The PDK used here is IHP SG13G2 with a modified .lib file: the timing, capacitance and power values were changed, while the .lef, .gds and wire RC files are unchanged. All results below are for the modified .lib, and differ from what the original PDK gives.

===== src/rtl/multicycle_control_pkg.sv =====
// Shared encodings for the multicycle MIPS control FSM: opcodes, states,
// ALU operation codes and datapath mux selects.
package multicycle_control_pkg;

  localparam logic [5:0] OP_RTYPE = 6'b000000;
  localparam logic [5:0] OP_LW    = 6'b100011;
  localparam logic [5:0] OP_SW    = 6'b101011;
  localparam logic [5:0] OP_BEQ   = 6'b000100;
  localparam logic [5:0] OP_ORI   = 6'b001101;
  localparam logic [5:0] OP_J     = 6'b000010;

  typedef enum logic [3:0] {
    S_IDLE     = 4'd0,
    S_FETCH    = 4'd1,
    S_DECODE   = 4'd2,
    S_MEM_ADDR = 4'd3,
    S_MEM_RD   = 4'd4,
    S_MEM_WB   = 4'd5,
    S_MEM_WR   = 4'd6,
    S_R_EXEC   = 4'd7,
    S_R_WB     = 4'd8,
    S_ORI_EXEC = 4'd9,
    S_ORI_WB   = 4'd10,
    S_BRANCH   = 4'd11,
    S_JUMP     = 4'd12
  } state_t;

  localparam logic [2:0] ALU_ADD = 3'b000;
  localparam logic [2:0] ALU_SUB = 3'b100;
  localparam logic [2:0] ALU_OR  = 3'b110;

  localparam logic [1:0] SRCB_B       = 2'b00;
  localparam logic [1:0] SRCB_4       = 2'b01;
  localparam logic [1:0] SRCB_EXT     = 2'b10;
  localparam logic [1:0] SRCB_SEXT_SH = 2'b11;

  localparam logic [1:0] PCSRC_ALU    = 2'b00;
  localparam logic [1:0] PCSRC_ALUOUT = 2'b01;
  localparam logic [1:0] PCSRC_JUMP   = 2'b10;

endpackage


===== src/rtl/multicycle_control.sv =====
// Moore control FSM for the shared multicycle MIPS datapath; outputs decode
// straight from state (plus mem_ready for the fetch write enables).
module multicycle_control
  import multicycle_control_pkg::*;
#(
  parameter int CNT_W         = 32,
  parameter int RESET_PC_HOLD = 1
) (
  input  logic             clk,
  input  logic             rst_n,
  input  logic [5:0]       op,
  input  logic             zero,
  input  logic             mem_ready,
  output logic             pc_write,
  output logic             pc_write_cond,
  output logic             i_or_d,
  output logic             mem_read,
  output logic             mem_write,
  output logic             ir_write,
  output logic             reg_dst,
  output logic             reg_write,
  output logic             mem_to_reg,
  output logic             alu_src_a,
  output logic             ext_zero,
  output logic             r_type,
  output logic [1:0]       alu_src_b,
  output logic [2:0]       alu_op,
  output logic [1:0]       pc_source,
  output logic             illegal_op,
  output logic [CNT_W-1:0] instr_count,
  output logic [3:0]       state_dbg
);

  localparam logic [3:0] HOLD_LAST = 4'(RESET_PC_HOLD - 1);

  state_t           state_q, state_d;
  logic [3:0]       hold_q, hold_d;
  logic [CNT_W-1:0] cnt_q, cnt_d;
  logic             retire;
  logic             op_legal;

  // zero only matters to the datapath via pc_write_cond; the FSM path is fixed.
  logic unused_zero;
  assign unused_zero = zero;

  assign op_legal = (op == OP_RTYPE) || (op == OP_LW) || (op == OP_SW) ||
                    (op == OP_BEQ) || (op == OP_ORI) || (op == OP_J);

  always_comb begin
    state_d = S_IDLE;
    hold_d  = 4'd0;
    retire  = 1'b0;
    case (state_q)
      S_IDLE: begin
        if (hold_q == HOLD_LAST) state_d = S_FETCH;
        else begin
          state_d = S_IDLE;
          hold_d  = hold_q + 4'd1;
        end
      end
      S_FETCH:  state_d = mem_ready ? S_DECODE : S_FETCH;
      S_DECODE: begin
        case (op)
          OP_RTYPE:      state_d = S_R_EXEC;
          OP_LW, OP_SW:  state_d = S_MEM_ADDR;
          OP_BEQ:        state_d = S_BRANCH;
          OP_ORI:        state_d = S_ORI_EXEC;
          OP_J:          state_d = S_JUMP;
          default:       state_d = S_FETCH;
        endcase
      end
      S_MEM_ADDR: state_d = op[3] ? S_MEM_WR : S_MEM_RD;
      S_MEM_RD:   state_d = mem_ready ? S_MEM_WB : S_MEM_RD;
      S_MEM_WB:   begin state_d = S_FETCH; retire = 1'b1; end
      S_MEM_WR:   begin
        state_d = mem_ready ? S_FETCH : S_MEM_WR;
        retire  = mem_ready;
      end
      S_R_EXEC:   state_d = S_R_WB;
      S_R_WB:     begin state_d = S_FETCH; retire = 1'b1; end
      S_ORI_EXEC: state_d = S_ORI_WB;
      S_ORI_WB:   begin state_d = S_FETCH; retire = 1'b1; end
      S_BRANCH:   begin state_d = S_FETCH; retire = 1'b1; end
      S_JUMP:     begin state_d = S_FETCH; retire = 1'b1; end
      default:    state_d = S_IDLE;
    endcase
    cnt_d = retire ? cnt_q + CNT_W'(1) : cnt_q;
  end

  always_ff @(posedge clk or negedge rst_n) begin
    if (!rst_n) begin
      state_q <= S_IDLE;
      hold_q  <= 4'd0;
      cnt_q   <= '0;
    end else begin
      state_q <= state_d;
      hold_q  <= hold_d;
      cnt_q   <= cnt_d;
    end
  end

  always_comb begin
    pc_write      = 1'b0;
    pc_write_cond = 1'b0;
    i_or_d        = 1'b0;
    mem_read      = 1'b0;
    mem_write     = 1'b0;
    ir_write      = 1'b0;
    reg_dst       = 1'b0;
    reg_write     = 1'b0;
    mem_to_reg    = 1'b0;
    alu_src_a     = 1'b0;
    ext_zero      = 1'b0;
    r_type        = 1'b0;
    alu_src_b     = SRCB_B;
    alu_op        = ALU_ADD;
    pc_source     = PCSRC_ALU;
    illegal_op    = 1'b0;
    case (state_q)
      S_FETCH: begin
        mem_read  = 1'b1;
        alu_src_b = SRCB_4;
        ir_write  = mem_ready;
        pc_write  = mem_ready;
      end
      S_DECODE: begin
        alu_src_b  = SRCB_SEXT_SH;
        illegal_op = !op_legal;
      end
      S_MEM_ADDR: begin
        alu_src_a = 1'b1;
        alu_src_b = SRCB_EXT;
      end
      S_MEM_RD: begin
        mem_read = 1'b1;
        i_or_d   = 1'b1;
      end
      S_MEM_WB: begin
        reg_write  = 1'b1;
        mem_to_reg = 1'b1;
      end
      S_MEM_WR: begin
        mem_write = 1'b1;
        i_or_d    = 1'b1;
      end
      S_R_EXEC: begin
        alu_src_a = 1'b1;
        r_type    = 1'b1;
      end
      S_R_WB: begin
        reg_write = 1'b1;
        reg_dst   = 1'b1;
      end
      S_ORI_EXEC: begin
        alu_src_a = 1'b1;
        alu_src_b = SRCB_EXT;
        ext_zero  = 1'b1;
        alu_op    = ALU_OR;
      end
      S_ORI_WB: reg_write = 1'b1;
      S_BRANCH: begin
        alu_src_a     = 1'b1;
        alu_op        = ALU_SUB;
        pc_write_cond = 1'b1;
        pc_source     = PCSRC_ALUOUT;
      end
      S_JUMP: begin
        pc_write  = 1'b1;
        pc_source = PCSRC_JUMP;
      end
      default: ;
    endcase
  end

  assign instr_count = cnt_q;
  assign state_dbg   = state_q;

endmodule

===== config.mk =====
export PLATFORM = ihp-sg13g2
export DESIGN_NAME = multicycle_control
export DESIGN_NICKNAME = d
export VERILOG_FILES = /design/src/rtl/multicycle_control_pkg.sv /design/src/rtl/multicycle_control.sv
export SDC_FILE = /design/constraint.sdc
export NUM_CORES = 1
export LEC_CHECK = 0
export CELL_PAD_IN_SITES_DETAIL_PLACEMENT = 0
export CELL_PAD_IN_SITES_GLOBAL_PLACEMENT = 1
export CORE_MARGIN = 20
export CORE_UTILIZATION = 44
export DETAILED_ROUTE_END_ITERATION = 8
export DONT_BUFFER_PORTS = 1
export LIB_FILES = /design/modified/sg13g2_stdcell_typ_1p20V_25C.lib
export PLACE_DENSITY = 0.9
export REMOVE_ABC_BUFFERS = 1
export SKIP_LAST_GASP = 1
export SYNTH_ARGS = -nofsm -noshare
export SYNTH_HDL_FRONTEND = slang
export SYNTH_SLANG_ARGS = --single-unit

===== constraint.sdc =====
create_clock -name clk -period 1.3 [get_ports clk]
set_clock_uncertainty 0.1 [all_clocks]
set_input_delay 0 -clock clk [delete_from_list [all_inputs] [get_ports clk]]
set_output_delay 0 -clock clk [all_outputs]
set_load 0.005 [all_outputs]

===== ihp-sg13g2_excerpts/config.mk =====
# From ihp-sg13g2/config.mk (excerpt)
# The design's config.mk overrides what is set with ?=.
export DONT_USE_CELLS += \
sg13g2_lgcp_1 \
sg13g2_sighold \
sg13g2_slgcp_1 \
sg13g2_dfrbp_2
export IO_PLACER_V ?= Metal2
export IO_PLACER_H ?= Metal3
export CORE_MARGIN ?= 17.5
export PLACE_DENSITY ?= 0.65
export MIN_ROUTING_LAYER    ?= Metal2
export MAX_ROUTING_LAYER    ?= Metal5

===== ihp-sg13g2_excerpts/tech.lef =====
# From ihp-sg13g2/lef/sg13g2_tech.lef (excerpt)
LAYER Metal2
  TYPE ROUTING ;
  DIRECTION VERTICAL ;
  PITCH 0.48 ;
  WIDTH 0.20 ;
END Metal2
LAYER Metal3
  TYPE ROUTING ;
  DIRECTION HORIZONTAL ;
  PITCH 0.42 ;
  WIDTH 0.20 ;
END Metal3
LAYER Metal4
  TYPE ROUTING ;
  DIRECTION VERTICAL ;
  PITCH 0.48 ;
  WIDTH 0.20 ;
END Metal4
LAYER Metal5
  TYPE ROUTING ;
  DIRECTION HORIZONTAL ;
  PITCH 0.42 ;
  WIDTH 0.20 ;
END Metal5
# From ihp-sg13g2/lef/sg13g2_stdcell.lef (excerpt)
SITE CoreSite
  CLASS CORE ;
  SIZE 0.48 BY 3.78 ;
END CoreSite

===== ihp-sg13g2_excerpts/setRC.tcl =====
# From ihp-sg13g2/setRC.tcl (excerpt)
# kohm/um and pF/um, for estimates until the routed wires are extracted.
set_layer_rc -layer Metal2 -resistance 2.53519E-03 -capacitance 1.69121E-04
set_layer_rc -layer Metal3 -resistance 1.54329E-03 -capacitance 1.82832E-04
set_layer_rc -layer Metal4 -resistance 6.31424E-04 -capacitance 1.66454E-04
set_layer_rc -layer Metal5 -resistance 6.84051E-04 -capacitance 8.57431E-05
set_wire_rc -signal -resistance 2.07259E-03 -capacitance 1.73072E-04
set_wire_rc -clock -resistance 2.48603E-03 -capacitance 1.44812E-04

===== ihp-sg13g2_excerpts/modified/cells.lib =====
/* modified .lib: these are not the original PDK's values */
/* An excerpt, not the whole library; the values are the modified ones that the flow read. Cells:
   for some kinds of gate, the type with the most total area after synthesis (run 1). Some cells of
   the worst setup path after layout (run 1) are included. Some of that path's arcs have their delay
   table, with only the index points near the path's slews and loads. Of an arc's conditions, only
   those that set its delay on the path are kept. The other tables are samples, cut to their first
   index points. Other cells, attributes and tables are omitted. */
/* /design/modified/sg13g2_stdcell_typ_1p20V_25C.lib (modified) */
library (sg13g2_stdcell_typ_1p20V_25C) {
  delay_model : table_lookup;
  capacitive_load_unit (1,pf);
  leakage_power_unit : "1pW";
  time_unit : "1ns";
  voltage_unit : "1V";
  input_threshold_pct_fall : 50;
  input_threshold_pct_rise : 50;
  nom_voltage : 1.2;
  output_threshold_pct_fall : 50;
  output_threshold_pct_rise : 50;
  slew_lower_threshold_pct_fall : 20;
  slew_lower_threshold_pct_rise : 20;
  slew_upper_threshold_pct_fall : 80;
  slew_upper_threshold_pct_rise : 80;
  power_lut_template (POWER_7x7ds1) {
    variable_1 : input_transition_time;
    variable_2 : total_output_net_capacitance;
  }
  lu_table_template (TIMING_DELAY_7x7ds1) {
    variable_1 : input_net_transition;
    variable_2 : total_output_net_capacitance;
  }
  power_lut_template (passive_POWER_7x1ds1) {
    variable_1 : input_transition_time;
  }
  cell (sg13g2_a21oi_1) {
    area : 9.072;
    cell_leakage_power : 270.166;
    pin (Y) {
      direction : "output";
      function : "!((A1*A2)+B1)";
    }
    pin (A1) {
      direction : "input";
      capacitance : 0.00449074;
    }
    pin (A2) {
      direction : "input";
      capacitance : 0.00454374;
    }
    pin (B1) {
      direction : "input";
      capacitance : 0.00428865;
    }
  }
  cell (sg13g2_a22oi_1) {
    area : 10.8486;
    pin (Y) {
      direction : "output";
      function : "!((A1*A2)+(B1*B2))";
      timing () {
        related_pin : "B1";
        timing_sense : negative_unate;
        timing_type : combinational;
        when : "(A1 * !A2)";
        cell_fall (TIMING_DELAY_7x7ds1) {
          index_1 ("0.0966, 0.174, 0.3294");
          index_2 ("0.001, 0.0234");
          values ( \
            "0.0468532, 0.122238", \
            "0.0581397, 0.144976", \
            "0.0734062, 0.182236" \
          );
        }
      }
    }
    pin (A1) {
      direction : "input";
      capacitance : 0.00462438;
    }
    pin (A2) {
      direction : "input";
      capacitance : 0.00461258;
    }
    pin (B1) {
      direction : "input";
      capacitance : 0.00452643;
    }
    pin (B2) {
      direction : "input";
      capacitance : 0.00449293;
    }
  }
  cell (sg13g2_and2_1) {
    area : 9.072;
    cell_leakage_power : 200.911;
    pin (X) {
      direction : "output";
      function : "(A*B)";
      timing () {
        related_pin : "A";
        timing_sense : positive_unate;
        timing_type : combinational;
        cell_rise (TIMING_DELAY_7x7ds1) {
          index_1 ("0.0186, 0.0966");
          index_2 ("0.001, 0.0234");
          values ( \
            "0.0729272, 0.14859", \
            "0.108336, 0.18507" \
          );
        }
      }
    }
    pin (A) {
      direction : "input";
      capacitance : 0.00310192;
    }
    pin (B) {
      direction : "input";
      capacitance : 0.00309407;
    }
  }
  cell (sg13g2_buf_1) {
    area : 7.2576;
    cell_leakage_power : 121.349;
    pin (X) {
      direction : "output";
      function : "A";
    }
    pin (A) {
      direction : "input";
      capacitance : 0.00339508;
    }
  }
  cell (sg13g2_buf_2) {
    area : 9.072;
    pin (X) {
      direction : "output";
      function : "A";
      timing () {
        related_pin : "A";
        timing_sense : positive_unate;
        timing_type : combinational;
        cell_fall (TIMING_DELAY_7x7ds1) {
          index_1 ("0.0966, 0.174, 0.3294");
          index_2 ("0.001, 0.0468, 0.078");
          values ( \
            "0.0749431, 0.123315, 0.150436", \
            "0.0933101, 0.143148, 0.170388", \
            "0.119222, 0.172724, 0.199919" \
          );
        }
      }
    }
    pin (A) {
      direction : "input";
      capacitance : 0.00392889;
    }
  }
  cell (sg13g2_dfrbpq_1) {
    area : 48.9888;
    cell_leakage_power : 1230.34;
    pin (Q) {
      direction : "output";
      function : "IQ";
    }
    pin (CLK) {
      direction : "input";
      capacitance : 0.00340671;
      internal_power () {
        rise_power (passive_POWER_7x1ds1) {
          index_1 ("0.0186, 0.0966");
          values ( \
            "0.0129248, 0.0124728" \
          );
        }
      }
    }
    pin (D) {
      direction : "input";
      capacitance : 0.00174613;
    }
    pin (RESET_B) {
      direction : "input";
      capacitance : 0.00625659;
    }
    ff (IQ,IQN) {
      clear : "RESET_B'";
      clocked_on : "CLK";
      next_state : "D";
    }
  }
  cell (sg13g2_dfrbpq_2) {
    area : 50.8032;
    pin (Q) {
      direction : "output";
      function : "IQ";
      timing () {
        related_pin : "CLK";
        timing_sense : non_unate;
        timing_type : rising_edge;
        cell_rise (TIMING_DELAY_7x7ds1) {
          index_1 ("0.0186, 0.0966, 0.174");
          index_2 ("0.001, 0.0468, 0.078");
          values ( \
            "0.137333, 0.196181, 0.231899", \
            "0.168123, 0.226964, 0.262655", \
            "0.189186, 0.248014, 0.283672" \
          );
        }
      }
    }
    pin (CLK) {
      direction : "input";
      capacitance : 0.00341824;
    }
    pin (D) {
      direction : "input";
      capacitance : 0.00175063;
    }
    pin (RESET_B) {
      direction : "input";
      capacitance : 0.00631079;
    }
    ff (IQ,IQN) {
      clear : "RESET_B'";
      clocked_on : "CLK";
      next_state : "D";
    }
  }
  cell (sg13g2_inv_1) {
    area : 5.4432;
    cell_leakage_power : 104.585;
    pin (Y) {
      direction : "output";
      function : "!(A)";
      timing () {
        related_pin : "A";
        timing_sense : negative_unate;
        timing_type : combinational;
        cell_rise (TIMING_DELAY_7x7ds1) {
          index_1 ("0.0186, 0.0966, 0.174");
          index_2 ("0.001, 0.0234");
          values ( \
            "0.0252946, 0.104423", \
            "0.0489951, 0.156676", \
            "0.0608349, 0.198067" \
          );
        }
      }
    }
    pin (A) {
      direction : "input";
      capacitance : 0.00321154;
    }
  }
  cell (sg13g2_mux2_1) {
    area : 18.144;
    cell_leakage_power : 564.116;
    pin (X) {
      direction : "output";
      function : "(!S*A0)+(S*A1)";
      timing () {
        related_pin : "A0";
        timing_sense : positive_unate;
        timing_type : combinational;
        cell_rise (TIMING_DELAY_7x7ds1) {
          index_1 ("0.0186, 0.0966, 0.174");
          index_2 ("0.001, 0.0234, 0.039");
          values ( \
            "0.0855388, 0.162, 0.210062", \
            "0.12399, 0.200812, 0.248977", \
            "0.150155, 0.227944, 0.276265" \
          );
        }
      }
    }
    pin (A0) {
      direction : "input";
      capacitance : 0.00389277;
    }
    pin (A1) {
      direction : "input";
      capacitance : 0.00403845;
    }
    pin (S) {
      direction : "input";
      capacitance : 0.00707043;
    }
  }
  cell (sg13g2_nand2_1) {
    area : 7.2576;
    cell_leakage_power : 136.493;
    pin (Y) {
      direction : "output";
      function : "!(A*B)";
    }
    pin (A) {
      direction : "input";
      capacitance : 0.00392486;
    }
    pin (B) {
      direction : "input";
      capacitance : 0.00405024;
    }
  }
  cell (sg13g2_nand4_1) {
    area : 10.8864;
    pin (Y) {
      direction : "output";
      function : "!(A*B*C*D)";
      timing () {
        related_pin : "D";
        timing_sense : negative_unate;
        timing_type : combinational;
        cell_fall (TIMING_DELAY_7x7ds1) {
          index_1 ("0.0186, 0.0966");
          index_2 ("0.001, 0.0234");
          values ( \
            "0.079638, 0.250454", \
            "0.104442, 0.278386" \
          );
        }
      }
    }
    pin (A) {
      direction : "input";
      capacitance : 0.0039046;
    }
    pin (B) {
      direction : "input";
      capacitance : 0.00409406;
    }
    pin (C) {
      direction : "input";
      capacitance : 0.00411954;
    }
    pin (D) {
      direction : "input";
      capacitance : 0.0040791;
    }
  }
  cell (sg13g2_nor2_1) {
    area : 7.2576;
    cell_leakage_power : 93.7036;
    pin (Y) {
      direction : "output";
      function : "!(A+B)";
      internal_power () {
        related_pin : "B";
        rise_power (POWER_7x7ds1) {
          index_1 ("0.0186, 0.0966");
          index_2 ("0.001, 0.0234, 0.039");
          values ( \
            "0.00171762, 0.00203889, 0.00204082", \
            "0.00165348, 0.00184412, 0.00187143" \
          );
        }
      }
    }
    pin (A) {
      direction : "input";
      capacitance : 0.00346638;
    }
    pin (B) {
      direction : "input";
      capacitance : 0.00332773;
    }
  }
  cell (sg13g2_nor4_2) {
    area : 21.7728;
    pin (Y) {
      direction : "output";
      function : "!(A+B+C+D)";
      timing () {
        related_pin : "C";
        timing_sense : negative_unate;
        timing_type : combinational;
        cell_rise (TIMING_DELAY_7x7ds1) {
          index_1 ("0.0186, 0.0966, 0.174");
          index_2 ("0.001, 0.0468");
          values ( \
            "0.107043, 0.428812", \
            "0.134743, 0.459376", \
            "0.153364, 0.487793" \
          );
        }
      }
    }
    pin (A) {
      direction : "input";
      capacitance : 0.00656512;
    }
    pin (B) {
      direction : "input";
      capacitance : 0.00651756;
    }
    pin (C) {
      direction : "input";
      capacitance : 0.00646615;
    }
    pin (D) {
      direction : "input";
      capacitance : 0.00630873;
    }
  }
  cell (sg13g2_o21ai_1) {
    area : 9.072;
    cell_leakage_power : 225.419;
    pin (Y) {
      direction : "output";
      function : "!((A1+A2)*B1)";
      timing () {
        related_pin : "A1";
        timing_sense : negative_unate;
        timing_type : combinational;
        cell_rise (TIMING_DELAY_7x7ds1) {
          index_1 ("0.0186, 0.0966");
          index_2 ("0.001, 0.0234, 0.039");
          values ( \
            "0.0507995, 0.169957, 0.251548", \
            "0.0724647, 0.194584, 0.276391" \
          );
        }
      }
    }
    pin (A1) {
      direction : "input";
      capacitance : 0.00330412;
    }
    pin (A2) {
      direction : "input";
      capacitance : 0.00327379;
    }
    pin (B1) {
      direction : "input";
      capacitance : 0.00314544;
    }
  }
  cell (sg13g2_or2_1) {
    area : 9.072;
    cell_leakage_power : 259.663;
    pin (X) {
      direction : "output";
      function : "(A+B)";
      timing () {
        related_pin : "A";
        timing_sense : positive_unate;
        timing_type : combinational;
        cell_rise (TIMING_DELAY_7x7ds1) {
          index_1 ("0.0186, 0.0966, 0.174");
          index_2 ("0.001, 0.0234, 0.039");
          values ( \
            "0.042275, 0.0917557, 0.124331", \
            "0.0701478, 0.120021, 0.152636", \
            "0.0881227, 0.138648, 0.171232" \
          );
        }
      }
    }
    pin (A) {
      direction : "input";
      capacitance : 0.00241938;
    }
    pin (B) {
      direction : "input";
      capacitance : 0.00225118;
    }
  }
  cell (sg13g2_tielo) {
    area : 7.2576;
    cell_leakage_power : 69.4176;
    pin (L_LO) {
      direction : "output";
      function : "0";
    }
  }
  cell (sg13g2_xnor2_1) {
    area : 14.5152;
    pin (Y) {
      direction : "output";
      function : "!(A^B)";
      timing () {
        related_pin : "A";
        timing_sense : positive_unate;
        timing_type : combinational;
        when : "B";
        cell_rise (TIMING_DELAY_7x7ds1) {
          index_1 ("0.174, 0.3294");
          index_2 ("0.001, 0.0234");
          values ( \
            "0.13136, 0.204938", \
            "0.163526, 0.239428" \
          );
        }
      }
    }
    pin (A) {
      direction : "input";
      capacitance : 0.0062964;
    }
    pin (B) {
      direction : "input";
      capacitance : 0.00569891;
    }
  }
  cell (sg13g2_xor2_1) {
    area : 14.5152;
    cell_leakage_power : 255.047;
    pin (X) {
      direction : "output";
      function : "(A^B)";
      internal_power () {
        related_pin : "B";
        rise_power (POWER_7x7ds1) {
          index_1 ("0.0186, 0.0966");
          index_2 ("0.001, 0.0234");
          values ( \
            "0.00749577, 0.00705409", \
            "0.00676067, 0.00670211" \
          );
        }
      }
    }
    pin (A) {
      direction : "input";
      capacitance : 0.0064347;
    }
    pin (B) {
      direction : "input";
      capacitance : 0.00575188;
    }
  }
}

Results with the modified .lib:
=== Word level (Yosys, flattened, before mapping) ===
Cells that the tools add are included.

* Register bits after elaboration: 40
* Input port bits: 10

* Add/subtract/negate cells: 2
* Equal/unequal tests: 17
* Mux-type cells: 26
* Reduce and logical (&&, ||, !) cells: 16

{| class="wikitable"
|+ Operators by type and width
! operator !! number
|-
| $pmux W4 S9 || 1
|-
| $add A32 B1 Y32 const B || 1
|-
| $eq A4 B4 Y1 const B || 5
|-
| $pmux W4 S5 || 1
|-
| $eq A4 B3 Y1 const B || 4
|-
| $mux W1 || 14
|-
| $eq A6 B6 Y1 const B || 2
|-
| $eq A4 B2 Y1 const B || 2
|-
| $logic_not A4 Y1 || 2
|-
| $mux W4 || 2
|-
| $reduce_or A2 Y1 || 4
|-
| $eq A6 B2 Y1 const B || 1
|-
| $eq A6 B3 Y1 const B || 1
|-
| $eq A6 B4 Y1 const B || 1
|-
| $logic_not A6 Y1 || 1
|-
| $pmux W2 S3 || 1
|-
| $pmux W3 S2 || 1
|-
| $logic_or A1 B1 Y1 || 5
|-
| $reduce_or A5 Y1 || 1
|-
| $add A4 B1 Y4 const B || 1
|-
| $eq A4 B1 Y1 const B || 1
|-
| $mux W2 || 2
|-
| $pmux W1 S2 || 2
|-
| $pmux W2 S2 || 1
|-
| other kinds (4) || 4
|}

=== Depth between registers and ports, before layout ===
Gate-level depths: netlist (run 1).

* Depth in word-level cells: 8
* Gate-level depth with buffers: 7
* Depth with buffers taken out: 5

=== Worst setup path before layout (run 1) ===
OpenSTA, ideal clock, no wires.

* Kind: flip-flop to flip-flop
* Start point: register cnt_q[20] (netlist: instr_count[20])
* End point: register cnt_q[29] (netlist: instr_count[29])
* Data arrival time: 1,226 ps
* Data required time: 1,095 ps
* Path slack: -131 ps
* Cell stages (with the launch flop): 6
* Buffers on the path: 0
* Clock period less this slack: 1,431 ps
* Path through: dfrbpq_1 -> nand3_1 -> nor2_1 -> nand4_1 -> nor4_1 -> xor2_1

* Word-level cells in the longest chain between the ends: 1

{| class="wikitable"
|+ Ends and longest elaborated chain
! item !! line !! RTL
|-
| from (decl) || multicycle_control.sv:38 || <nowiki>logic [CNT_W-1:0] cnt_q, cnt_d;</nowiki>
|-
| from (signal assigned) || multicycle_control.sv:98 || <nowiki>cnt_q <= cnt_d;</nowiki>
|-
| $add A32 B1 Y32 || multicycle_control.sv:87 || <nowiki>cnt_d = retire ? cnt_q + CNT_W'(1) : cnt_q;</nowiki>
|}

No other way between the ends.
A chain may end at the register's enable or synchronous reset.

=== Final worst setup path (run 1) ===
* Start point: register cnt_q[6] (netlist: instr_count[6])
* End point: register cnt_q[22] (netlist: instr_count[22])

The elaborated chain is that of the path after synthesis.

=== Cells and area after synthesis (run 1), for the excerpt's cell types ===
{| class="wikitable"
|+ Cells by type
! cell type !! number !! total area (µm²)
|-
| dfrbpq_1 || 40 || 1,959.6
|-
| xor2_1 || 23 || 333.8
|-
| xnor2_1 || 15 || 217.7
|-
| nor2_1 || 25 || 181.4
|-
| nor4_2 || 6 || 130.6
|-
| inv_1 || 19 || 103.4
|-
| nand2_1 || 14 || 101.6
|-
| a21oi_1 || 9 || 81.6
|-
| o21ai_1 || 9 || 81.6
|-
| and2_1 || 7 || 63.5
|-
| nand4_1 || 5 || 54.4
|-
| buf_1 || 7 || 50.8
|-
| or2_1 || 5 || 45.4
|-
| a22oi_1 || 2 || 21.7
|-
| buf_2 || 2 || 18.1
|-
| mux2_1 || 1 || 18.1
|-
| tielo || 1 || 7.3
|-
| other types (11) || 52 || 526.2
|-
| total || 242 || 3,997.0
|}

=== Cell delays on the worst setup path of the routed design (run 1) ===
Extracted parasitics: loads include the wires, and delays are computed at the effective capacitance, not at the whole load.

* Kind: flip-flop to flip-flop
* Clock arrival at the launching flip-flop: 0.1794 ns

{| class="wikitable"
|+ Arc by arc
! cell type !! pins !! edges !! input wire delay (ns) !! input slew (ns) !! fanout !! load capacitance (pF) !! cell delay (ns)
|-
| dfrbpq_2 || CLK to Q || rise to rise || 0.0000 || 0.0316 || 2 || 0.0105 || 0.1546
|-
| nand4_1 || D to Y || rise to fall || 0.0001 || 0.0292 || 1 || 0.0061 || 0.1217
|-
| buf_2 || A to X || fall to fall || 0.0000 || 0.0983 || 2 || 0.0146 || 0.0896
|-
| nor4_2 || C to Y || fall to rise || 0.0003 || 0.0281 || 1 || 0.0056 || 0.1428
|-
| a22oi_1 || B1 to Y || rise to fall || 0.0000 || 0.1290 || 1 || 0.0068 || 0.0723
|-
| buf_4 || A to X || fall to fall || 0.0001 || 0.0532 || 6 || 0.0506 || 0.0871
|-
| buf_8 || A to X || fall to fall || 0.0007 || 0.0407 || 8 || 0.0712 || 0.0752
|-
| buf_8 || A to X || fall to fall || 0.0009 || 0.0319 || 3 || 0.0213 || 0.0589
|-
| nor4_2 || C to Y || fall to rise || 0.0002 || 0.0182 || 1 || 0.0110 || 0.1769
|-
| xnor2_1 || A to Y || rise to rise || 0.0002 || 0.1837 || 1 || 0.0031 || 0.1404
|}

* Data arrival time: 1.3015 ns
* Data required time: 1.2743 ns
* Path slack: -0.0272 ns

Results with the modified .lib:
==> run metrics, run 1 <==
Die Span X=135 µm; Metal4 wire len=157 µm; final setup margin=-0.0272 ns; average wire per standard cell=26.0 µm; Max-cap violations=0; area of the core=8620 µm²; part of the total power dissipated in sequential elements=61.0%; standby leakage power=339 nW; number of global-route vias before repair=1770; clock tree sinks=40; hold crit path type=input port to output pin; antenna viol nets, final=0; final critical delay including setup and external delays=1.33 ns; clock latency on the worst-skew pair=0.18 ns; end-of-flow core utilization=56.6%; number of max-slew violations in the final report=0; maximum clock frequency=753 MHz; post-detailed-routing wire length=8190 µm; count of yosys warnings during synthesis=1; pre-CTS setup slack=-0.0718 ns; Slew HR=88.8%; maximum fanout count along the critical path=8; ratio of cells with drive above 1 in the final layout=13.3%; Metal2 Usage GRT=15.4%; total power per unit cell area=725 nW/µm²; number of synthesized register bits=40; Setup crit end kind=register; clock buffer count from CTS=9; routed length on Metal3=3140 µm; GRT Util Overall=5.76%; die height=135 µm; well-tap cell count=0; largest net degree at the start of global routing=41; Slew @ Worst Pin=0.280 ns; peak supply drop=5450 µV; standard-cell row count=24; endpoints failing setup=3; commonest cells after routing, fill and taps aside=buf_1 (55), dfrbpq_1 (39), nor2_1 (24), xor2_1 (23), inv_1 (18); start-to-end type of the worst setup path=register to register; RSZ-0062 raised after global routing=true; last element of the critical path=instr_count[22]; count of pins on the block boundary=66; initial cell density of the core=46.4%; final number of hold-violating endpoints=1; synthesized netlist cell count=242; number of distinct library cells after synthesis=28; detailed-routing wirelength on Metal2=4890 µm; global route hottest layer=Metal2; cell depth of the worst flop-to-flop path=9; netlist area before placement=4000 µm²; initial antenna violation count=0; pins over their fanout limit=0; most common cell after layout, fill and taps aside=buf_1; routed vias=1854; iteration count of the initial detailed-routing pass=4; weighted congestion at the end of routability-driven global placement=0.513; TritonCTS clock tree=built; Crit Reg-Reg Endpoint=instr_count[22]; period utilisation layout=102%; setup slack of the worst register-to-register path=-0.03 ns; final design area excluding fillers=4880 µm²; outcome=finished, violations left; Metal3 Resource Use GR=8.50%; DP Wirelength=5790 µm; cell internal pwr=2.68 mW; post-DR vias/cell=5.89; DRC=0; setup TNS=-0.0528 ns; sum of overflow across all layers after global routing=0; net count reported at finish=327; violated checks=negative hold slack, negative setup slack; port bufs=0; fin cells=315; data arrival time at the worst-slack endpoint=1.30 ns; power dissipated by switching net loads=0.855 mW; clock-pin slew on the worst setup and hold paths=0.03 ns; area growth from synthesis to final layout=22.1%; global-route wire length before repair=11500 µm; average footprint of a synthesized cell=16.5 µm²; share of the yosys chip area belonging to registers=49.0%; Comb power frac=21.9%; maximum buffer depth of the clock tree=2; switching share of power=24.2%; die outline area=18300 µm²; worst hold slack=-0.00131 ns; Detailed Route Iter0 Violations=72; Data required, critical path=1.27 ns; Most used DFF post-synth=dfrbpq_1; Clk pwr share=17.1%; worst r2r src=instr_count[6]; launch point of the worst path=instr_count[6]; placed cells=284; Setup crit start kind=register; H-tree depth=3; Placed Instance Area=4330 µm²; Metal4 usage in global routing=0%; CTS Root Buffer Type=buf_4; ANT cells=0
==> kinds of logic (layout without fill, tap and decap cells) <==
logic type,Yosys count,count (layout),synth area share (%)
compound gates,24,24,5.94
xor+xnor,38,38,13.8
buf+inv,30,103,4.86
flops,40,40,49.0
mux,1,1,0.454
other cells,1,1,0.182
simple gates,108,108,25.7
==> worst min-delay path by stage <==
stage / slack [ns] / startpoint / cells past startpoint / end
global placement: -0.003 / rst_n / 0 / instr_count[20]
CTS: 0.0006 / op[3] / 5 / state_dbg[3]
detailed placement: 0.002 / rst_n / 0 / instr_count[19]
floorplan: -0.02 / rst_n / 0 / hold_q[0]
finish: -0.001 / op[4] / 2 / illegal_op
global route: 0.007 / op[4] / 2 / illegal_op
==> critical path, cell delays in order, from the launching register on <==
cell and delay (ns):
dfrbpq_2 0.15, nand4_1 0.12, buf_2 0.09, nor4_2 0.14, a22oi_1 0.07, buf_4 0.09, buf_8 0.08, buf_8 0.06
nor4_2 0.18, xnor2_1 0.14
==> synth_stat cells, types with 3 or more instances <==
master | number | share of area, %
or2_1 | 5 | 1.1
nor3_1 | 17 | 3.9
nand4_1 | 5 | 1.4
nor2_1 | 25 | 4.5
a21oi_1 | 9 | 2.0
a21o_1 | 3 | 0.95
nand2_1 | 14 | 2.5
xor2_1 | 23 | 8.4
xnor2_1 | 15 | 5.4
nor4_1 | 11 | 3.0
nand3_1 | 10 | 2.3
inv_1 | 19 | 2.6
nor4_2 | 6 | 3.3
and2_1 | 7 | 1.6
buf_1 | 7 | 1.3
nand3b_1 | 3 | 0.95
dfrbpq_1 | 40 | 49
o21ai_1 | 9 | 2.0
==> metal layers <==
metal   vias up  part of all wire (%)
Metal1     1000                     -
Metal2      820                    60
Metal4        0                   1.9
Metal3       34                    38
Metal5        -                     0
==> power groups by stage <==
stage / clock (mW) / sequential [mW] / combinational [mW]
detailed placement: 0 / 2.17 / 0.730
floorplan: 0 / 2.26 / 0.380
global route: 0.661 / 2.17 / 0.868
CTS: 0.622 / 2.16 / 0.775
finish: 0.605 / 2.16 / 0.776
global placement: 0 / 2.17 / 0.713
==> area by class of cell <==
type / instances / area (µm²)
Inverter: 20 / 112
Sequential cell: 40 / 1960
Clock buffer: 9 / 131
Fill cell: 467 / 3740
Multi-Input combinational cell: 171 / 1960
Timing Repair Buffer: 74 / 711
Tie cell: 1 / 7.26
==> per-stage QoR <==
stage	total power, mW	hold slack (ns)
after CTS	3.55	0.000635
final	3.54	-0.00131
after floorplan	2.64	-0.0214
after detailed placement	2.90	0.00169
after global routing	3.69	0.00689
after global placement	2.88	-0.00258
==> flip-flops by register name, summed over array words and instances, names as in the netlist <==
register,count
hold_q,4
state_dbg,4
instr_count,32
==> timing repair <==
action	CTS	global route
setup buffers	1	6
endpoints found under the setup margin	12	26
resized for setup	3	21
hold buffers	9	0
pin swaps	1	16
hold endpoints to repair	44	0
Power figures use the tool's default switching activity.
==> inputs of run 2 (changes only) <==
--- a/config.mk
+++ b/config.mk
@@ -5,15 +5,17 @@
 export SDC_FILE = /design/constraint.sdc
 export NUM_CORES = 1
 export LEC_CHECK = 0
+export ABC_AREA = 1
 export CELL_PAD_IN_SITES_DETAIL_PLACEMENT = 0
 export CELL_PAD_IN_SITES_GLOBAL_PLACEMENT = 1
 export CORE_MARGIN = 20
-export CORE_UTILIZATION = 44
+export CORE_UTILIZATION = 43
 export DETAILED_ROUTE_END_ITERATION = 8
 export DONT_BUFFER_PORTS = 1
 export LIB_FILES = /design/modified/sg13g2_stdcell_typ_1p20V_25C.lib
-export PLACE_DENSITY = 0.9
+export PLACE_DENSITY = 0.89
 export REMOVE_ABC_BUFFERS = 1
+export SETUP_SLACK_MARGIN = 0.05
 export SKIP_LAST_GASP = 1
 export SYNTH_ARGS = -nofsm -noshare
 export SYNTH_HDL_FRONTEND = slang
Results with the modified .lib:
==> run 2 against run 1 <==
  * The run ends with negative setup slack unresolved
  * First-iteration DRC count increased by 57%
  * Total power increased by 5.9%
  * Critical path depth increased by 2
  * Largest cell class unchanged
  * Critical path type unchanged
  * Critical endpoint is now instr_count[16]
==> run metrics, run 2 <==
peak supply drop=4390 µV (was 5450 µV); final setup margin=-0.353 ns (was -0.0272 ns); routed vias=1998 (was 1854); period utilisation layout=127% (was 102%); maximum buffer depth of the clock tree=2 (unchanged); maximum clock frequency=605 MHz (was 753 MHz); antenna viol nets, final=0 (unchanged); most frequent cells after synthesis=dfrbpq_1 (40), nand2_1 (40), inv_1 (38) (was dfrbpq_1 (40), nor2_1 (25), xor2_1 (23)); die outline area=18100 µm² (was 18300 µm²); DRC=0 (unchanged); DP Wirelength=6210 µm (was 5790 µm); most common cell after layout, fill and taps aside=buf_1 (unchanged); largest net degree at the start of global routing=41 (unchanged); number of global-route vias before repair=1952 (was 1770); stage delay of the slowest cell on the critical path=0.18 ns (about the same); number of distinct library cells after synthesis=28 (unchanged); final design area excluding fillers=4970 µm² (was 4880 µm²); Placed Instance Area=4310 µm² (was 4330 µm²); end-of-flow core utilization=58.2% (was 56.6%); Detailed Route Iter0 Violations=113 (was 72); clock buffer count from CTS=9 (unchanged); routed length on Metal3=3370 µm (was 3140 µm); clock-pin slew on the worst setup and hold paths=0.03 ns (about the same); net count reported at finish=379 (was 327); pre-CTS setup slack=-0.322 ns (was -0.0718 ns); detailed-routing wirelength on Metal2=5050 µm (was 4890 µm); dominant cells by area after synthesis=dfrbpq_1 (51%), nand2_1 (7.6%), nor2_1 (5.5%) (was dfrbpq_1 (49%), xor2_1 (8.4%), xnor2_1 (5.4%)); Setup crit end kind=register (unchanged); ratio of cells with drive above 1 in the final layout=20.7% (was 13.3%); Critical path buffers and inverters=0 (was 4); ANT cells=0 (unchanged); count of yosys warnings during synthesis=1 (unchanged); post-DR vias/cell=5.44 (was 5.89); Die Span X=135 µm (about the same); iteration count of the initial detailed-routing pass=4 (unchanged); sum of overflow across all layers after global routing=0 (unchanged); portion of synthesized cell area occupied by the leading cell type=51.0% (was 49.0%); number of synthesized register bits=40 (unchanged); outcome=finished, violations left (unchanged); TritonCTS clock tree=built (unchanged); library cell contributing the largest single delay on the critical path=dfrbpq_2 (was nor4_2); CTS Root Buffer Type=buf_4 (unchanged); hold crit path type=input port to register (was input port to output pin); Most used DFF post-synth=dfrbpq_1 (unchanged); average footprint of a synthesized cell=15.1 µm² (was 16.5 µm²); clock tree sinks=40 (unchanged); average wire per standard cell=23.6 µm (was 26.0 µm); die height=135 µm (about the same); share of the yosys chip area belonging to registers=51.0% (was 49.0%); CP top delay family=simple AND/OR/NAND/NOR gates (unchanged); global-route wire length before repair=13100 µm (was 11500 µm); standby leakage power=329 nW (was 339 nW); final critical delay including setup and external delays=1.65 ns (was 1.33 ns); Slew @ Worst Pin=0.303 ns (was 0.280 ns); data arrival time at the worst-slack endpoint=1.63 ns (was 1.30 ns); clock latency on the worst-skew pair=0.18 ns (about the same); number of max-slew violations in the final report=0 (unchanged); Data required, critical path=1.28 ns (was 1.27 ns); GRT Util Overall=6.70% (was 5.76%); area of the core=8530 µm² (was 8620 µm²); initial cell density of the core=45.0% (was 46.4%); H-tree depth=3 (unchanged); violated checks=negative setup slack (was negative hold slack, negative setup slack); setup TNS=-4.31 ns (was -0.0528 ns); count of pins on the block boundary=66 (unchanged); maximum fanout count along the critical path=6 (was 8); Max-cap violations=0 (unchanged); total power per unit cell area=754 nW/µm² (was 725 nW/µm²); commonest cells after routing, fill and taps aside=buf_1 (86), dfrbpq_1 (31), inv_1 (30), nand2_1 (27), nor2_1 (23) (was buf_1 (55), dfrbpq_1 (39), nor2_1 (24), xor2_1 (23), inv_1 (18)); CP most frequent cell=nand4_1; worst hold slack=0.0201 ns (was -0.00131 ns); series of cell instances along the critical path=nor2_2, nand2_2, o21ai_1, nor2_2, a21oi_2, nand4_1, nor2b_2, nand4_1, nor2b_1, nand4_1, nand2_1 (was nand4_1, buf_2, nor4_2, a22oi_1, buf_4, buf_8, buf_8, nor4_2, xnor2_1); Slew HR=87.9% (was 88.8%); synthesized netlist cell count=255 (was 242); well-tap cell count=0 (unchanged); pins over their fanout limit=0 (unchanged); weighted congestion at the end of routability-driven global placement=0.479 (was 0.513); Metal4 wire len=241 µm (was 157 µm); post-detailed-routing wire length=8660 µm (was 8190 µm); max reg flops=32 (unchanged); start-to-end type of the worst setup path=register to register (unchanged); endpoints failing setup=25 (was 3); RSZ-0062 raised after global routing=true (unchanged); Setup crit start kind=register (unchanged); netlist area before placement=3840 µm² (was 4000 µm²); area growth from synthesis to final layout=29.3% (was 22.1%); biggest area consumer among synthesized cells=dfrbpq_1 (unchanged); final number of hold-violating endpoints=0 (was 1); standard-cell row count=24 (unchanged); port bufs=0 (unchanged); initial antenna violation count=0 (unchanged)
[run 2: layout make-up]
| class | instances | area (µm²) |
|---|---|---|
| fillers | 457 | 3570 |
| flip-flops and latches | 40 | 1980 |
| multi-input cells | 171 | 1750 |
| repair buffers | 106 | 856 |
| inverters | 40 | 247 |
| clock buffers | 9 | 131 |
| tie cells | 1 | 7.26 |
[run 2: repair_timing]
action,in CTS,in global routing
hold buffers,7,0
resized for setup,36,22
pin swaps,17,18
gates cloned,0,0
setup buffers,28,17
hold endpoints to repair,44,0
setup endpoints to repair,28,33
[run 2: tightest hold or removal path: cells and delay by family]
kind | cells | cell delay, ns
AO/OA/AOI/OAI | 1 | 0.08
AND/OR/NAND/NOR | 3 | 0.18
[run 2: final timing paths]
path	startpoint	endpoint	slack [ns]	depth (start not counted)
max	state_dbg[0]	instr_count[16]	-0.35	11
min	op[5]	state_dbg[2]	0.02	4
max reg2reg	state_dbg[0]	instr_count[16]	-0.35	11
min reg2reg	hold_q[0]	hold_q[0]	0.16	1
max in group asynchronous	rst_n	hold_q[1]	0.57	3
min in group asynchronous	rst_n	instr_count[29]	0.27	2
[run 2: power by group]
group / switching, mW / internal [mW]
logic: 0.538 / 0.379
clock network: 0.300 / 0.298
registers: 0.0830 / 2.15
[run 2: cell families (layout without fill, tap and decap cells)]
group | count (synthesis) | after routing | synth area share [%]
AND/OR/NAND/NOR | 125 | 125 | 28.2
buffers and inverters | 43 | 155 | 6.33
flip-flops | 40 | 40 | 51.0
AO/OA/AOI/OAI | 24 | 24 | 5.90
XOR/XNOR | 22 | 22 | 8.31
other | 1 | 1 | 0.189
[run 2: metrics by stage]
stage	total power, mW	std cells
floorplan	2.62	252
global placement	2.93	319
detailed placement	2.94	319
CTS	3.74	360
global route	3.93	367
finish	3.75	367
[run 2: metal layers]
metal	GRT usage, %	share of wire (%)
Metal5	0	0
Metal2	18.3	58
Metal4	0.476	2.8
Metal3	9.26	39
==> inputs of run 3 (changes only) <==
--- a/config.mk
+++ b/config.mk
@@ -15,7 +15,7 @@
 export LIB_FILES = /design/modified/sg13g2_stdcell_typ_1p20V_25C.lib
 export PLACE_DENSITY = 0.89
 export REMOVE_ABC_BUFFERS = 1
-export SETUP_SLACK_MARGIN = 0.05
+export SETUP_SLACK_MARGIN = 0.02
 export SKIP_LAST_GASP = 1
 export SYNTH_ARGS = -nofsm -noshare
 export SYNTH_HDL_FRONTEND = slang
Results with the modified .lib:
==> run 3 against run 2 <==
  * The run still ends with negative setup slack unresolved
  * Routed wire length is 0.42% lower
  * Via count shrank 0.15%
  * Hold slack worse by 0.0032 ns
  * Setup slack lost 0.00076 ns
  * Die area unchanged
  * Design area fell by 0.22%
  * Total power is essentially flat
  * Global-route usage is the same
  * Register-to-register slack barely moved
==> run metrics, run 3 (synthesis results as in run 2) <==
outcome=finished, violations left (unchanged); violated checks=negative setup slack (unchanged); end-of-flow core utilization=58.1% (was 58.2%); Slew HR=87.9% (about the same); library cell contributing the largest single delay on the critical path=dfrbpq_2 (unchanged); post-DR vias/cell=5.45 (was 5.44); clock latency on the worst-skew pair=0.18 ns (about the same); pre-CTS setup slack=-0.322 ns (unchanged); net count reported at finish=378 (was 379); iteration count of the initial detailed-routing pass=4 (unchanged); detailed-routing wirelength on Metal2=5010 µm (was 5050 µm); die outline area=18100 µm² (unchanged); routed vias=1995 (was 1998); area of the core=8530 µm² (unchanged); GRT Util Overall=6.70% (unchanged); ANT cells=0 (unchanged); fin cells=366 (was 367); Placed Instance Area=4310 µm² (unchanged); CTS Root Buffer Type=buf_4 (unchanged); weighted congestion at the end of routability-driven global placement=0.479 (unchanged); Detailed Route Iter0 Violations=128 (was 113); worst hold slack=0.0169 ns (was 0.0201 ns); most common cell after layout, fill and taps aside=buf_1 (unchanged); Metal4 wire len=271 µm (was 241 µm); hold crit path type=input port to register (unchanged); die height=135 µm (unchanged); standby leakage power=331 nW (was 329 nW); final critical delay including setup and external delays=1.65 ns (about the same); number of max-slew violations in the final report=0 (unchanged); Max-cap violations=0 (unchanged); RSZ-0062 raised after global routing=true (unchanged); initial cell density of the core=45.0% (unchanged); post-detailed-routing wire length=8630 µm (was 8660 µm); peak supply drop=4630 µV (was 4390 µV); global-route wire length before repair=13100 µm (unchanged); average wire per standard cell=23.6 µm (about the same); Slew @ Worst Pin=0.304 ns (was 0.303 ns); period utilisation layout=127% (about the same); clock tree sinks=40 (unchanged); commonest cells after routing, fill and taps aside=buf_1 (85), dfrbpq_1 (31), inv_1 (30), nand2_1 (28), nor2_1 (23) (was buf_1 (86), dfrbpq_1 (31), inv_1 (30), nand2_1 (27), nor2_1 (23)); clock-pin slew on the worst setup and hold paths=0.03 ns (about the same); Data required, critical path=1.28 ns (about the same); Setup crit end kind=register (unchanged); routed length on Metal3=3350 µm (was 3370 µm); DP Wirelength=6210 µm (unchanged); max reg flops=32 (unchanged); data arrival time at the worst-slack endpoint=1.63 ns (about the same); Setup crit start kind=register (unchanged); initial antenna violation count=0 (unchanged); sum of overflow across all layers after global routing=0 (unchanged); series of cell instances along the critical path=nor2_2, nand2_2, o21ai_1, nor2_2, a21oi_2, nand4_1, nor2b_2, nand4_1, nor2b_1, nand4_1, nand2_1 (unchanged); placed cells=319 (unchanged); stage delay of the slowest cell on the critical path=0.18 ns (about the same); endpoints failing setup=26 (was 25); maximum buffer depth of the clock tree=2 (unchanged); DRC=0 (unchanged); area growth from synthesis to final layout=29.1% (was 29.3%); final number of hold-violating endpoints=0 (unchanged); pins over their fanout limit=0 (unchanged); Die Span X=135 µm (unchanged); antenna viol nets, final=0 (unchanged); CP most frequent cell=nand4_1 (unchanged); total power per unit cell area=756 nW/µm² (was 754 nW/µm²); clock buffer count from CTS=9 (unchanged); standard-cell row count=24 (unchanged); count of pins on the block boundary=66 (unchanged); maximum fanout count along the critical path=6 (unchanged); well-tap cell count=0 (unchanged); start-to-end type of the worst setup path=register to register (unchanged); ratio of cells with drive above 1 in the final layout=20.5% (was 20.7%); TritonCTS clock tree=built (unchanged); final setup margin=-0.354 ns (was -0.353 ns); largest net degree at the start of global routing=41 (unchanged); maximum clock frequency=605 MHz (about the same); port bufs=0 (unchanged); H-tree depth=3 (unchanged); final design area excluding fillers=4960 µm² (was 4970 µm²); number of global-route vias before repair=1954 (was 1952)
-- run 3: path summary, 6_finish.rpt --
check	start	endpoint	slack (ns)	depth (start not counted)
max in group asynchronous	rst_n	hold_q[1]	0.57	3
worst min-delay path	op[5]	state_dbg[2]	0.02	4
worst max-delay path	state_dbg[0]	instr_count[16]	-0.35	11
worst min register to register	hold_q[0]	hold_q[0]	0.16	1
min in group asynchronous	rst_n	instr_count[29]	0.27	2
worst max register to register	state_dbg[0]	instr_count[16]	-0.35	11
-- run 3: stage by stage --
step           power [mW]  TNS, ns
2_1_floorplan        2.62    -3.07
3_3_place_gp         2.93    -2.50
3_5_place_dp         2.94    -3.91
5_1_grt              3.93    -6.10
6_report             3.75    -4.22
4_1_cts              3.74    -3.55
-- run 3: timing repair --
item / 4_1_cts / 5_1_grt
setup endpoints to repair: 27 / 33
hold buffers: 7 / 0
pin swaps: 17 / 17
gates resized for setup: 35 / 23
cloned: 0 / 0
setup buffers: 28 / 16
hold endpoints to repair: 44 / 0
-- run 3: power breakdown --
group | switching (mW) | internal [mW]
sequential | 0.0825 | 2.15
clock | 0.300 | 0.298
combinational | 0.539 | 0.381
-- run 3: layout make-up --
class,instances,area (µm²)
multi-input cells,171,1750
tie cells,1,7.26
clock buffers,9,131
inverters,40,247
repair buffers,105,849
flip-flops and latches,40,1980
fillers,459,3580
-- run 3: worst max-delay path, delay by kind of cell (launching register included) --
kind            cells  cell delay, ns
flops               1            0.18
compound gates      2            0.12
simple gates        9            1.15
-- run 3: routing by layer --
layer   part of all wire (%)  vias up  GRT usage (%)
Metal1                     -     1075              -
Metal2                    58      875           18.3
Metal3                    39       45           9.26
Metal4                   3.1        0          0.476
Metal5                     0        -              0
